<file path="src/rtl/buart_pkg.sv">
// buart_pkg: shared constants and types for the buart serial port.
//   FRAME_BITS / DATA_BITS : 8N1 frame geometry
//   START_BIT / STOP_BIT   : line levels of the framing bits
//   ACC_W                  : width of the signed tick accumulator
//   rx_state_t             : receiver FSM states
package buart_pkg;
    localparam int   FRAME_BITS = 10;
    localparam int   DATA_BITS  = 8;
    localparam logic START_BIT  = 1'b0;
    localparam logic STOP_BIT   = 1'b1;

    // Holds rate - CLKFREQ down to -(2^31) and sums up to 2*(2^31) without overflow.
    localparam int   ACC_W      = 34;

    typedef enum logic [1:0] {IDLE, START, DATA, STOP} rx_state_t;
endpackage

</file>
<file path="src/rtl/buart_baudgen.sv">
// buart_baudgen: fractional tick generator. Emits a one-cycle ser_clk pulse at
// a mean rate of `baud` ticks per second, with +-1 cycle jitter.
// Ports:
//   clk      in   clock
//   resetq   in   synchronous active-low reset (loads as restart)
//   baud[31:0] in tick rate in Hz, sampled every cycle
//   restart  in   realign: first tick comes one full period later
//   ser_clk  out  tick pulse
module buart_baudgen
    import buart_pkg::*;
#(
    parameter int CLKFREQ = 100_000_000
) (
    input  logic        clk,
    input  logic        resetq,
    input  logic [31:0] baud,
    input  logic        restart,
    output logic        ser_clk
);
    localparam logic signed [ACC_W-1:0] FREQ = ACC_W'(CLKFREQ);

    logic signed [ACC_W-1:0] acc;
    logic signed [ACC_W-1:0] rate;

    assign rate    = $signed({{(ACC_W-32){1'b0}}, baud});
    assign ser_clk = ~acc[ACC_W-1];

    always_ff @(posedge clk) begin
        if (!resetq || restart)
            acc <= rate - FREQ;
        else if (ser_clk)
            acc <= acc + rate - FREQ;
        else
            acc <= acc + rate;
    end
endmodule

</file>
<file path="src/rtl/buart_core.sv">
// buart_core: 8N1 UART (one receiver, one transmitter) with runtime baud rate.
// Ports:
//   clk, resetq       clock, synchronous active-low reset
//   baud[31:0]        bit rate in bit/s (0 < 2*baud < CLKFREQ)
//   rx                serial input (asynchronous, idle high)
//   rd                acknowledge received byte (clears valid)
//   wr, tx_data[7:0]  start transmitting tx_data when not busy
//   tx                serial output (idle high)
//   valid             unread byte in rx_data
//   busy              transmitter sending a frame
//   rx_data[7:0]      last received byte
// Build option: BUART_FRAMING_CHECK_EN discards bytes whose stop bit reads 0.
module buart_core
    import buart_pkg::*;
#(
    parameter int CLKFREQ = 100_000_000
) (
    input  logic        clk,
    input  logic        resetq,
    input  logic [31:0] baud,
    input  logic        rx,
    input  logic        rd,
    input  logic        wr,
    input  logic [7:0]  tx_data,
    output logic        tx,
    output logic        valid,
    output logic        busy,
    output logic [7:0]  rx_data
);
    // ---------------- receiver ----------------
    logic       rx_m, rx_s, rx_q;   // two sync flops plus one for edge detect
    rx_state_t  rx_state;
    logic       rx_tick, rx_restart, rx_half;
    logic [2:0] rx_cnt;
    logic [7:0] rx_shift;

    always_ff @(posedge clk) begin
        if (!resetq) {rx_m, rx_s, rx_q} <= 3'b111;
        else         {rx_m, rx_s, rx_q} <= {rx, rx_m, rx_s};
    end

    // A falling edge in IDLE realigns the half-bit ticks to the start edge.
    // Requiring an edge (not a low level) also keeps the receiver disarmed
    // after a bad stop bit until the line has returned high.
    assign rx_restart = (rx_state == IDLE) && rx_q && !rx_s;

    buart_baudgen #(.CLKFREQ(CLKFREQ)) u_rx_gen (
        .clk     (clk),
        .resetq  (resetq),
        .baud    ({baud[30:0], 1'b0}),
        .restart (rx_restart),
        .ser_clk (rx_tick)
    );

    always_ff @(posedge clk) begin
        if (!resetq) begin
            rx_state <= IDLE;
            rx_half  <= 1'b0;
            rx_cnt   <= '0;
            rx_shift <= '0;
            rx_data  <= '0;
            valid    <= 1'b0;
        end else begin
            // A byte load later in this block overrides the rd clear.
            if (rd) valid <= 1'b0;
            case (rx_state)
                IDLE: if (rx_restart) rx_state <= START;
                START: if (rx_tick) begin
                    if (rx_s != START_BIT) begin
                        rx_state <= IDLE;
                    end else begin
                        rx_state <= DATA;
                        rx_half  <= 1'b0;
                        rx_cnt   <= '0;
                    end
                end
                // Ticks alternate bit edge / bit centre; sample on the centre.
                DATA: if (rx_tick) begin
                    rx_half <= ~rx_half;
                    if (rx_half) begin
                        rx_shift <= {rx_s, rx_shift[7:1]};
                        rx_cnt   <= rx_cnt + 3'd1;
                        if (rx_cnt == 3'(DATA_BITS-1)) rx_state <= STOP;
                    end
                end
                STOP: if (rx_tick) begin
                    rx_half <= ~rx_half;
                    if (rx_half) begin
                        rx_state <= IDLE;
`ifdef BUART_FRAMING_CHECK_EN
                        if (rx_s == STOP_BIT) begin
                            rx_data <= rx_shift;
                            valid   <= 1'b1;
                        end
`else
                        rx_data <= rx_shift;
                        valid   <= 1'b1;
`endif
                    end
                end
                default: rx_state <= IDLE;
            endcase
        end
    end

    // ---------------- transmitter ----------------
    logic       tx_tick, tx_start;
    logic [9:0] tx_shift;   // tx is bit 0 of the shifter
    logic [3:0] tx_cnt;     // bits already completed

    assign tx_start = wr && !busy;
    assign tx       = tx_shift[0];

    buart_baudgen #(.CLKFREQ(CLKFREQ)) u_tx_gen (
        .clk     (clk),
        .resetq  (resetq),
        .baud    (baud),
        .restart (tx_start),
        .ser_clk (tx_tick)
    );

    always_ff @(posedge clk) begin
        if (!resetq) begin
            tx_shift <= '1;
            tx_cnt   <= '0;
            busy     <= 1'b0;
        end else if (tx_start) begin
            tx_shift <= {STOP_BIT, tx_data, START_BIT};
            tx_cnt   <= '0;
            busy     <= 1'b1;
        end else if (busy && tx_tick) begin
            // Last tick ends the stop bit; the line is already high.
            if (tx_cnt == 4'(FRAME_BITS-1)) begin
                busy <= 1'b0;
            end else begin
                tx_shift <= {1'b1, tx_shift[9:1]};
                tx_cnt   <= tx_cnt + 4'd1;
            end
        end
    end
endmodule

</file>
<file path="config.mk">
export PLATFORM = asap7
export DESIGN_NAME = buart_core
export DESIGN_NICKNAME = d
export VERILOG_FILES = /design/src/rtl/buart_pkg.sv /design/src/rtl/buart_baudgen.sv /design/src/rtl/buart_core.sv
export SDC_FILE = /design/constraint.sdc
export NUM_CORES = 1
export LEC_CHECK = 0
export BUFFER_PORTS_ARGS = -buffer_cell BUFx4_ASAP7_75t_R
export CAP_MARGIN = 20
export CORE_MARGIN = 1.2
export CORE_UTILIZATION = 60
export CORNER = BC
export DETAILED_ROUTE_END_ITERATION = 10
export PLACE_DENSITY = 0.82
export RECOVER_POWER = 25
export SLEW_MARGIN = 30
export SYNTH_ARGS = -nofsm -noshare
export SYNTH_HDL_FRONTEND = slang
export SYNTH_SLANG_ARGS = --single-unit
</file>
<file path="constraint.sdc">
# times in ps, capacitances in fF
create_clock -name clk -period 660 [get_ports clk]
set_input_delay 132 -clock clk [delete_from_list [all_inputs] [get_ports clk]]
set_output_delay 132 -clock clk [all_outputs]
set_load 1 [all_outputs]
</file>
==> results.json, run 1 <==
{
  "worst_ep_arrival_time_ps": 496,
  "fp.dieH_um": 19.1,
  "dpl.hpwl_um": 2700,
  "synthTopCellsByCount": "152 x XNOR2x2, 144 x AND2x2, 134 x INVx1",
  "numPortBuffers": 55,
  "via_per_inst": 8.08,
  "synth_fp_nets": 1440,
  "crit_family": "compound AO/OA/AOI/OAI gates",
  "cts_buffers": 9,
  "final.min_clock_period_ps": 453,
  "path_max_fanout": 17,
  "ys.flop_type": "DFFHQNx1",
  "antenna_left": 0,
  "ctsHoldBuffers": 0,
  "antenna_cells": 0,
  "cts-root-buf": "BUFx4",
  "ys_ff_latch": 107,
  "max_stage_delay_ps": 45,
  "dr_wl_m4_um": 366,
  "drive_above_1_share": 0.449,
  "powerDensity_nw_per_um2": 15300,
  "cts_tree": "built",
  "dr_wl_m3_um": 1650,
  "syn_area_um2": 167,
  "async_reset_ff_frac": 0,
  "power.leakage_nw": 120,
  "crit_type": "in -> reg",
  "maxCapViolations": 0,
  "drv_slew": 0,
  "drt_wl_total_um": 3410,
  "synth_area_per_cell_um2": 0.120,
  "synth_top_cell_by_area": "DFFHQNx1",
  "rows": 61,
  "max_freq_mhz": 2210,
  "cts.repair.resized": 0,
  "finalSetupViolCount": 0,
  "crit_path_end_kind": "register",
  "die_area_um2": 365,
  "critPathLaunchType": "input port",
  "drt_iter0_markers": 371,
  "ys_seq_area_frac": 0.187,
  "fillers": 1456,
  "grt_pass1_vias": 10934,
  "area_growth_pct": 4.55,
  "fin_crit_sh": 0.686,
  "min_path_type": "reg -> reg",
  "syn_inst": 1391,
  "clk_pin_slew_ps": 25,
  "grt.total_usage": 0.112,
  "clock-sinks": 107,
  "clockBufferDepth": 2,
  "wl_m2_um": 1350,
  "synth.area.top_cells": "DFFHQNx1 19%, XNOR2x2 15%, AND2x2 7.5%",
  "clock_latency_ps": 56,
  "timing.hold.ws_ps": 30.6,
  "status": "finished, final reports clean",
  "nets": 1452,
  "hold_viol_final": 0,
  "initial_utilization": 0.611,
  "vias": 12357,
  "tightest_slew_ps": 135,
  "coreArea_um2": 274,
  "crit_buf_inv": 1,
  "peakVddDrop_v": 0.00832,
  "ios": 56,
  "grt_first_pass_wirelength_um": 5380,
  "finalSetupTns_ps": 0,
  "cp_slowest_cell": "FAx1",
  "path_cells": "BUFx4 > XNOR2x1 > AND2x4 > OA211x2 > OA211x2 > OA31x2 > OA21x2 > OR2x2 > MAJx2 > MAJx2 > FAx1 > AND5x1 > OA31x2 > XNOR2x1 > AO21x1",
  "relSlewSlack": 0.579,
  "die_x_um": 19.1,
  "drc_errors": 0,
  "fin_skew_ps": 6.05,
  "h-tree-depth": 3,
  "rsz0062_at_grt": "false",
  "dr.pass1.iters": 4,
  "postCtsSetupBuffers": 0,
  "overflow": 0,
  "gp_congestion": 0.644,
  "yosys_warnings": 1,
  "cp.required_ps": 704,
  "synthDominantCellAreaShare": 0.187,
  "synth_cell_types": 46,
  "yosysMostFrequentCell": "XNOR2x2",
  "drt-wirelength-per-cell_um": 2.23,
  "grt_max_degree": 40
}
-- flip-flops by register name, indices dropped and copies added, names as in the netlist --
| name | count |
|---|---|
| rx_state | 2 |
| tx_cnt | 4 |
| u_rx_gen.acc | 33 |
| busy | 1 |
| rx_half | 1 |
| rx_shift | 8 |
| rx_q | 1 |
| valid | 1 |
| rx_cnt | 3 |
| rx_m | 1 |
| u_tx_gen.acc | 34 |
| rx_data | 8 |
| rx_s | 1 |
| tx_shift | 9 |
-- cell type report --
type | count | area (um^2) | area share
clock buffer | 13 | 1.78 | 0.0102
clock inverter | 3 | 0.787 | 0.00450
inverter | 134 | 5.86 | 0.0335
multi-input combinational | 1093 | 126 | 0.719
sequential | 107 | 31.2 | 0.178
tap | 122 | 3.56 | 0.0203
timing repair buffer | 58 | 5.95 | 0.0340
-- final timing paths --
path | endpoint | from | cells past startpoint | slack (ps)
worst min-delay path | rx_s$_SDFF_PN1_ | rx_m$_SDFF_PN1_ | 1 | 31
worst max-delay path | u_tx_gen.acc[32]$_DFF_P_ | baud[8] | 15 | 207
worst max register to register | u_rx_gen.acc[33]$_DFF_P_ | u_rx_gen.acc[1]$_DFF_P_ | 17 | 260
worst min register to register | rx_s$_SDFF_PN1_ | rx_m$_SDFF_PN1_ | 1 | 31
-- per-layer routing --
metal	track usage	vias to the layer above	share of wire
M4	0.0259	43	0.11
M5	0.0150	0	0.011
M1	-	4837	-
M7	0	-	0
M3	0.223	678	0.48
M6	0	0	0
M2	0.279	6799	0.40
-- placed cells by master (no fill, tap or decap), types with 41 or more instances in the layout --
cell type	netlist	final
AO21x1	110	110
AND3x1	64	64
AND2x2	144	144
INVx1	134	134
XNOR2x2	152	152
OA211x2	62	62
NAND2x1	90	90
BUFx4	0	63
OR3x1	48	48
DFFHQNx1	107	107
OR2x2	41	41
OA21x2	69	69
-- kinds of logic after synthesis --
family	count (synthesis)	synth area share
AOI/OAI and AO/OA	402	0.287
DFF	107	0.187
adders and majority gates	27	0.0229
and+or+nand+nor	479	0.263
xor gates and xnor gates	185	0.178
buffers and inverters	191	0.0617
-- power breakdown --
| group | internal [mW] | switching [mW] | leakage, nW |
|---|---|---|---|
| Sequential | 0.373 | 0.0702 | 16.4 |
| Combinational | 1.09 | 0.977 | 102 |
| Clock | 0.0739 | 0.0962 | 1.82 |
| Total | 1.54 | 1.14 | 120 |
-- through the flow --
stage	power (mW)	util	worst slack (ps)	cells	cell area, um^2
after detailed placement	2.51	0.628	153	1512	172
after floorplan	2.34	-	185	1391	167
final	2.68	0.638	207	1530	175
after global placement	2.49	0.628	159	1512	172
after global routing	2.77	0.638	202	1530	175
after CTS	2.68	0.638	214	1528	175
No activity file was read; power rests on OpenSTA's default activity.
==> run 2, diff against run 1 <==
- clock period: 660 -> 470 ps (I/O delays scaled with it)
==> results.json, run 2 (synthesized netlist as in run 1, its figures left out) <==
{
  "via_per_inst": 8.05,
  "relSlewSlack": 0.511,
  "clk_pin_slew_ps": 28,
  "crit_type": "in -> reg",
  "tightest_slew_ps": 156,
  "multi_input_area_um2": 126,
  "fillers": 1474,
  "p_int_mw": 2.17,
  "crit_path_end_kind": "register",
  "path_cells": "BUFx4 > AND2x2 > FAx1 > OR2x2 > MAJx2 > AO21x1 > AO21x1 > OAI22x1 > OA21x2 > AO21x1 > AND3x1 > OA21x2 > FAx1 > AND5x1 > OAI21x1 > NAND3x1 > AO31x2",
  "cp_slowest_cell": "FAx1",
  "dp_slack_ps": -0.778,
  "drt-wirelength-per-cell_um": 2.19,
  "finalSetupViolCount": 0,
  "overflow": 0,
  "gp_congestion": 0.616,
  "power.switching_mw": 1.63,
  "drv_slew": 0,
  "total_power_mw": 3.79,
  "fin_ws_ps": 58.9,
  "maxCapViolations": 0,
  "dr.pass1.iters": 4,
  "finalSetupTns_ps": 0,
  "drc_errors": 0,
  "rows": 61,
  "drt_wl_total_um": 3390,
  "ios": 56,
  "mostFrequentLayoutCells": "152 x XNOR2x2, 144 x AND2x2, 134 x INVx1, 110 x AO21x1, 107 x DFFHQNx1",
  "grt.total_usage": 0.112,
  "fin_area_um2": 177,
  "nets": 1469,
  "max_freq_mhz": 2430,
  "path_max_fanout": 6,
  "die_area_um2": 365,
  "grt_max_degree": 40,
  "antenna_left": 0,
  "largest_reg_flops": 34,
  "rsz0062_at_grt": "false",
  "area_growth_pct": 5.64,
  "clock-sinks": 107,
  "clockBufferDepth": 2,
  "critPathLaunchType": "input port",
  "cp_common_cell": "AO21x1",
  "h-tree-depth": 3,
  "cp.required_ps": 516,
  "final.min_clock_period_ps": 411,
  "drive_above_1_share": 0.455,
  "die_x_um": 19.1,
  "coreArea_um2": 274,
  "dpl.hpwl_um": 2730,
  "power_frac_seq": 0.165,
  "numPortBuffers": 55,
  "placement.cell_area_um2": 174,
  "largest_register": "u_tx_gen.acc",
  "power_frac_comb": 0.772,
  "fp.dieH_um": 19.1,
  "swShare": 0.429,
  "grt_pass1_vias": 11059,
  "antenna_cells": 0,
  "postCtsSetupBuffers": 0,
  "cts_buffers": 9,
  "grt_first_pass_wirelength_um": 5380,
  "power.share.clock": 0.064,
  "layout.cells.most_common": "XNOR2x2",
  "status": "finished, final reports clean",
  "vias": 12452,
  "drt_iter0_markers": 251,
  "power.leakage_nw": 121,
  "worst_ep_arrival_time_ps": 457,
  "cts.repair.resized": 0,
  "hold_viol_final": 0,
  "peakVddDrop_v": 0.0115,
  "fin_skew_ps": 5.59,
  "cts-root-buf": "BUFx4",
  "top_regs": "u_tx_gen.acc (34), u_rx_gen.acc (33), tx_shift (9)",
  "fin_crit_sh": 0.875,
  "cts_tree": "built",
  "ctsHoldBuffers": 0,
  "initial_utilization": 0.611,
  "timing.hold.ws_ps": 30.6,
  "ff_latch_area_um2": 31.2,
  "max_stage_delay_ps": 44,
  "min_path_type": "reg -> reg",
  "clock_latency_ps": 57,
  "powerDensity_nw_per_um2": 21500
}
[run 2: final cells by class]
cell class | count | share of cell area
Clock buffer | 10 | 0.00767
Clock inverter | 6 | 0.00899
Inverter | 134 | 0.0332
Multi-Input combinational cell | 1093 | 0.712
Sequential cell | 107 | 0.177
Tap cell | 122 | 0.0201
Timing Repair Buffer | 75 | 0.0418
[run 2: per-layer routing]
metal  GRT usage  routed length (um)  up-vias
M1             -                   -     4872
M5        0.0132                  31        0
M4        0.0321                 343       34
M7             0                   0        -
M6             0                   0        0
M2         0.261                1310     6902
M3         0.234                1710      644
[run 2: path summary, 6_finish.rpt]
kind                                               from                        to  slack (ps)  cells after the start
worst min-delay path                    rx_m$_SDFF_PN1_           rx_s$_SDFF_PN1_          31                      1
worst max register to register  u_rx_gen.acc[1]$_DFF_P_  u_rx_gen.acc[33]$_DFF_P_          67                     17
worst max-delay path                            baud[0]  u_rx_gen.acc[33]$_DFF_P_          59                     17
worst min register to register          rx_m$_SDFF_PN1_           rx_s$_SDFF_PN1_          31                      1
[run 2: stage by stage]
step                      instances  utilization
after global routing           1547        0.645
after detailed placement       1531        0.635
after CTS                      1547        0.645
after global placement         1531        0.635
final                          1547        0.645
after floorplan                1391            -
[run 2: worst max-delay path, delay by kind of cell]
kind / cells / cell delay (ps)
buffers and inverters: 1 / 18
AOI/OAI and AO/OA: 8 / 147
adders and majority gates: 3 / 85
and+or+nand+nor: 5 / 109
[run 2: power by group through the flow]
stage | logic (mW) | registers, mW | clock network (mW)
detailed placement | 2.90 | 0.638 | 0
finish | 2.93 | 0.624 | 0.242
global route | 3.03 | 0.631 | 0.254
CTS | 2.91 | 0.624 | 0.245
global placement | 2.88 | 0.637 | 0
floorplan | 2.66 | 0.619 | 0
==> run 3, diff against run 2 <==
- CELL_PAD_IN_SITES_DETAIL_PLACEMENT: not set -> 2
- CELL_PAD_IN_SITES_GLOBAL_PLACEMENT: not set -> 2
- CORE_UTILIZATION: 60 -> 41
- PLACE_DENSITY: 0.82 -> 0.85
==> results.json, run 3 (synthesized netlist as in run 1, its figures left out) <==
{
  "finalSetupViolCount": 0,
  "dr_wl_m3_um": 2150,
  "drt_wl_total_um": 4140,
  "dr.pass1.iters": 4,
  "relSlewSlack": 0.538,
  "max_freq_mhz": 2460,
  "crit_path_end_kind": "register",
  "power.leakage_nw": 121,
  "fin_area_um2": 177,
  "antenna_cells": 0,
  "initial_utilization": 0.416,
  "postCtsSetupBuffers": 0,
  "total_power_mw": 3.80,
  "finalSetupTns_ps": 0,
  "largest_reg_flops": 34,
  "path_max_fanout": 6,
  "placement.cell_area_um2": 175,
  "largest_register": "u_tx_gen.acc",
  "coreArea_um2": 402,
  "area_growth_pct": 6.05,
  "max_stage_delay_ps": 45,
  "cts-root-buf": "BUFx4",
  "clock_latency_ps": 57,
  "layout.cells.most_common": "XNOR2x2",
  "dr_wl_m4_um": 189,
  "drt_iter0_markers": 220,
  "drv_slew": 0,
  "clockBufferDepth": 2,
  "cts_buffers": 9,
  "drive_above_1_share": 0.457,
  "hold_viol_final": 0,
  "fp.dieH_um": 22.6,
  "rows": 74,
  "peakVddDrop_v": 0.00501,
  "gp_congestion": 0.584,
  "clock-sinks": 107,
  "dpl.hpwl_um": 3370,
  "via_per_inst": 7.88,
  "cp.required_ps": 517,
  "critPathLaunchType": "input port",
  "rsz0062_at_grt": "false",
  "grt_first_pass_wirelength_um": 6390,
  "nets": 1474,
  "die_x_um": 22.6,
  "crit_type": "in -> reg",
  "worst_ep_arrival_time_ps": 454,
  "fin_crit_sh": 0.864,
  "min_path_type": "reg -> reg",
  "powerDensity_nw_per_um2": 21400,
  "maxCapViolations": 0,
  "grt_max_degree": 40,
  "tightest_slew_ps": 148,
  "path_cells": "BUFx4 > AND2x2 > FAx1 > OR2x2 > MAJx2 > AO21x1 > AO21x1 > OAI22x1 > OA21x2 > AO21x1 > AND3x1 > OA21x2 > FAx1 > AND5x1 > OAI21x1 > NAND3x1 > AO31x2",
  "clk_pin_slew_ps": 28,
  "ctsHoldBuffers": 0,
  "top_regs": "u_tx_gen.acc (34), u_rx_gen.acc (33), tx_shift (9)",
  "ios": 56,
  "overflow": 0,
  "numPortBuffers": 55,
  "timing.hold.ws_ps": 30.6,
  "h-tree-depth": 3,
  "vias": 12427,
  "wl_m2_um": 1760,
  "cts.repair.resized": 0,
  "drc_errors": 0,
  "cp_slowest_cell": "FAx1",
  "grt_pass1_vias": 12084,
  "final.min_clock_period_ps": 406,
  "mostFrequentLayoutCells": "152 x XNOR2x2, 144 x AND2x2, 134 x INVx1, 110 x AO21x1, 107 x DFFHQNx1",
  "grt.total_usage": 0.0973,
  "fin_skew_ps": 6.09,
  "antenna_left": 0,
  "cp_common_cell": "AO21x1",
  "drt-wirelength-per-cell_um": 2.62,
  "cts_tree": "built",
  "status": "finished, final reports clean",
  "die_area_um2": 511
}
==> run 3: path summary, 6_finish.rpt <==
kind | endpoint | slack [ps] | cells after the start | startpoint
hold reg to reg | rx_s$_SDFF_PN1_ | 31 | 1 | rx_m$_SDFF_PN1_
hold / removal | rx_s$_SDFF_PN1_ | 31 | 1 | rx_m$_SDFF_PN1_
setup reg to reg | u_rx_gen.acc[33]$_DFF_P_ | 69 | 17 | u_rx_gen.acc[1]$_DFF_P_
setup / recovery | u_rx_gen.acc[33]$_DFF_P_ | 64 | 17 | baud[0]
==> run 3: routing by layer <==
metal / global-route usage / vias to the layer above / part of all wire
M6: 0 / 0 / 0
M4: 0.0217 / 45 / 0.046
M2: 0.220 / 7161 / 0.43
M5: 0.0104 / 0 / 0.0097
M7: 0 / - / 0
M3: 0.215 / 340 / 0.52
M1: - / 4881 / -
==> run 3: layout make-up <==
cell class | instances | area [um^2]
Fill cell | 2609 | 225
Multi-Input combinational cell | 1093 | 126
Sequential cell | 107 | 31.2
Timing Repair Buffer | 80 | 7.92
Inverter | 134 | 5.86
Tap cell | 148 | 4.32
Clock inverter | 6 | 1.31
Clock buffer | 10 | 1.04
==> run 3: worst max-delay path: cells and delay by family <==
family	cells	cell delay, ps
AOI/OAI and AO/OA	8	140
adders and majority gates	3	87
buffers and inverters	1	19
and+or+nand+nor	5	110
==> run 3: report_power, final <==
| part | total (mW) | switching (mW) | internal (mW) |
|---|---|---|---|
| registers | 0.622 | 0.0983 | 0.523 |
| logic | 2.97 | 1.41 | 1.56 |
| clock network | 0.211 | 0.146 | 0.0643 |
==> run 3: metrics by stage <==
step | worst slack (ps) | instances | util
floorplan | 33.4 | 1391 | -
global placement | 12.2 | 1562 | 0.435
detailed placement | 3.64 | 1562 | 0.435
CTS | 69.8 | 1578 | 0.441
global route | 58.0 | 1578 | 0.441
finish | 63.8 | 1578 | 0.441
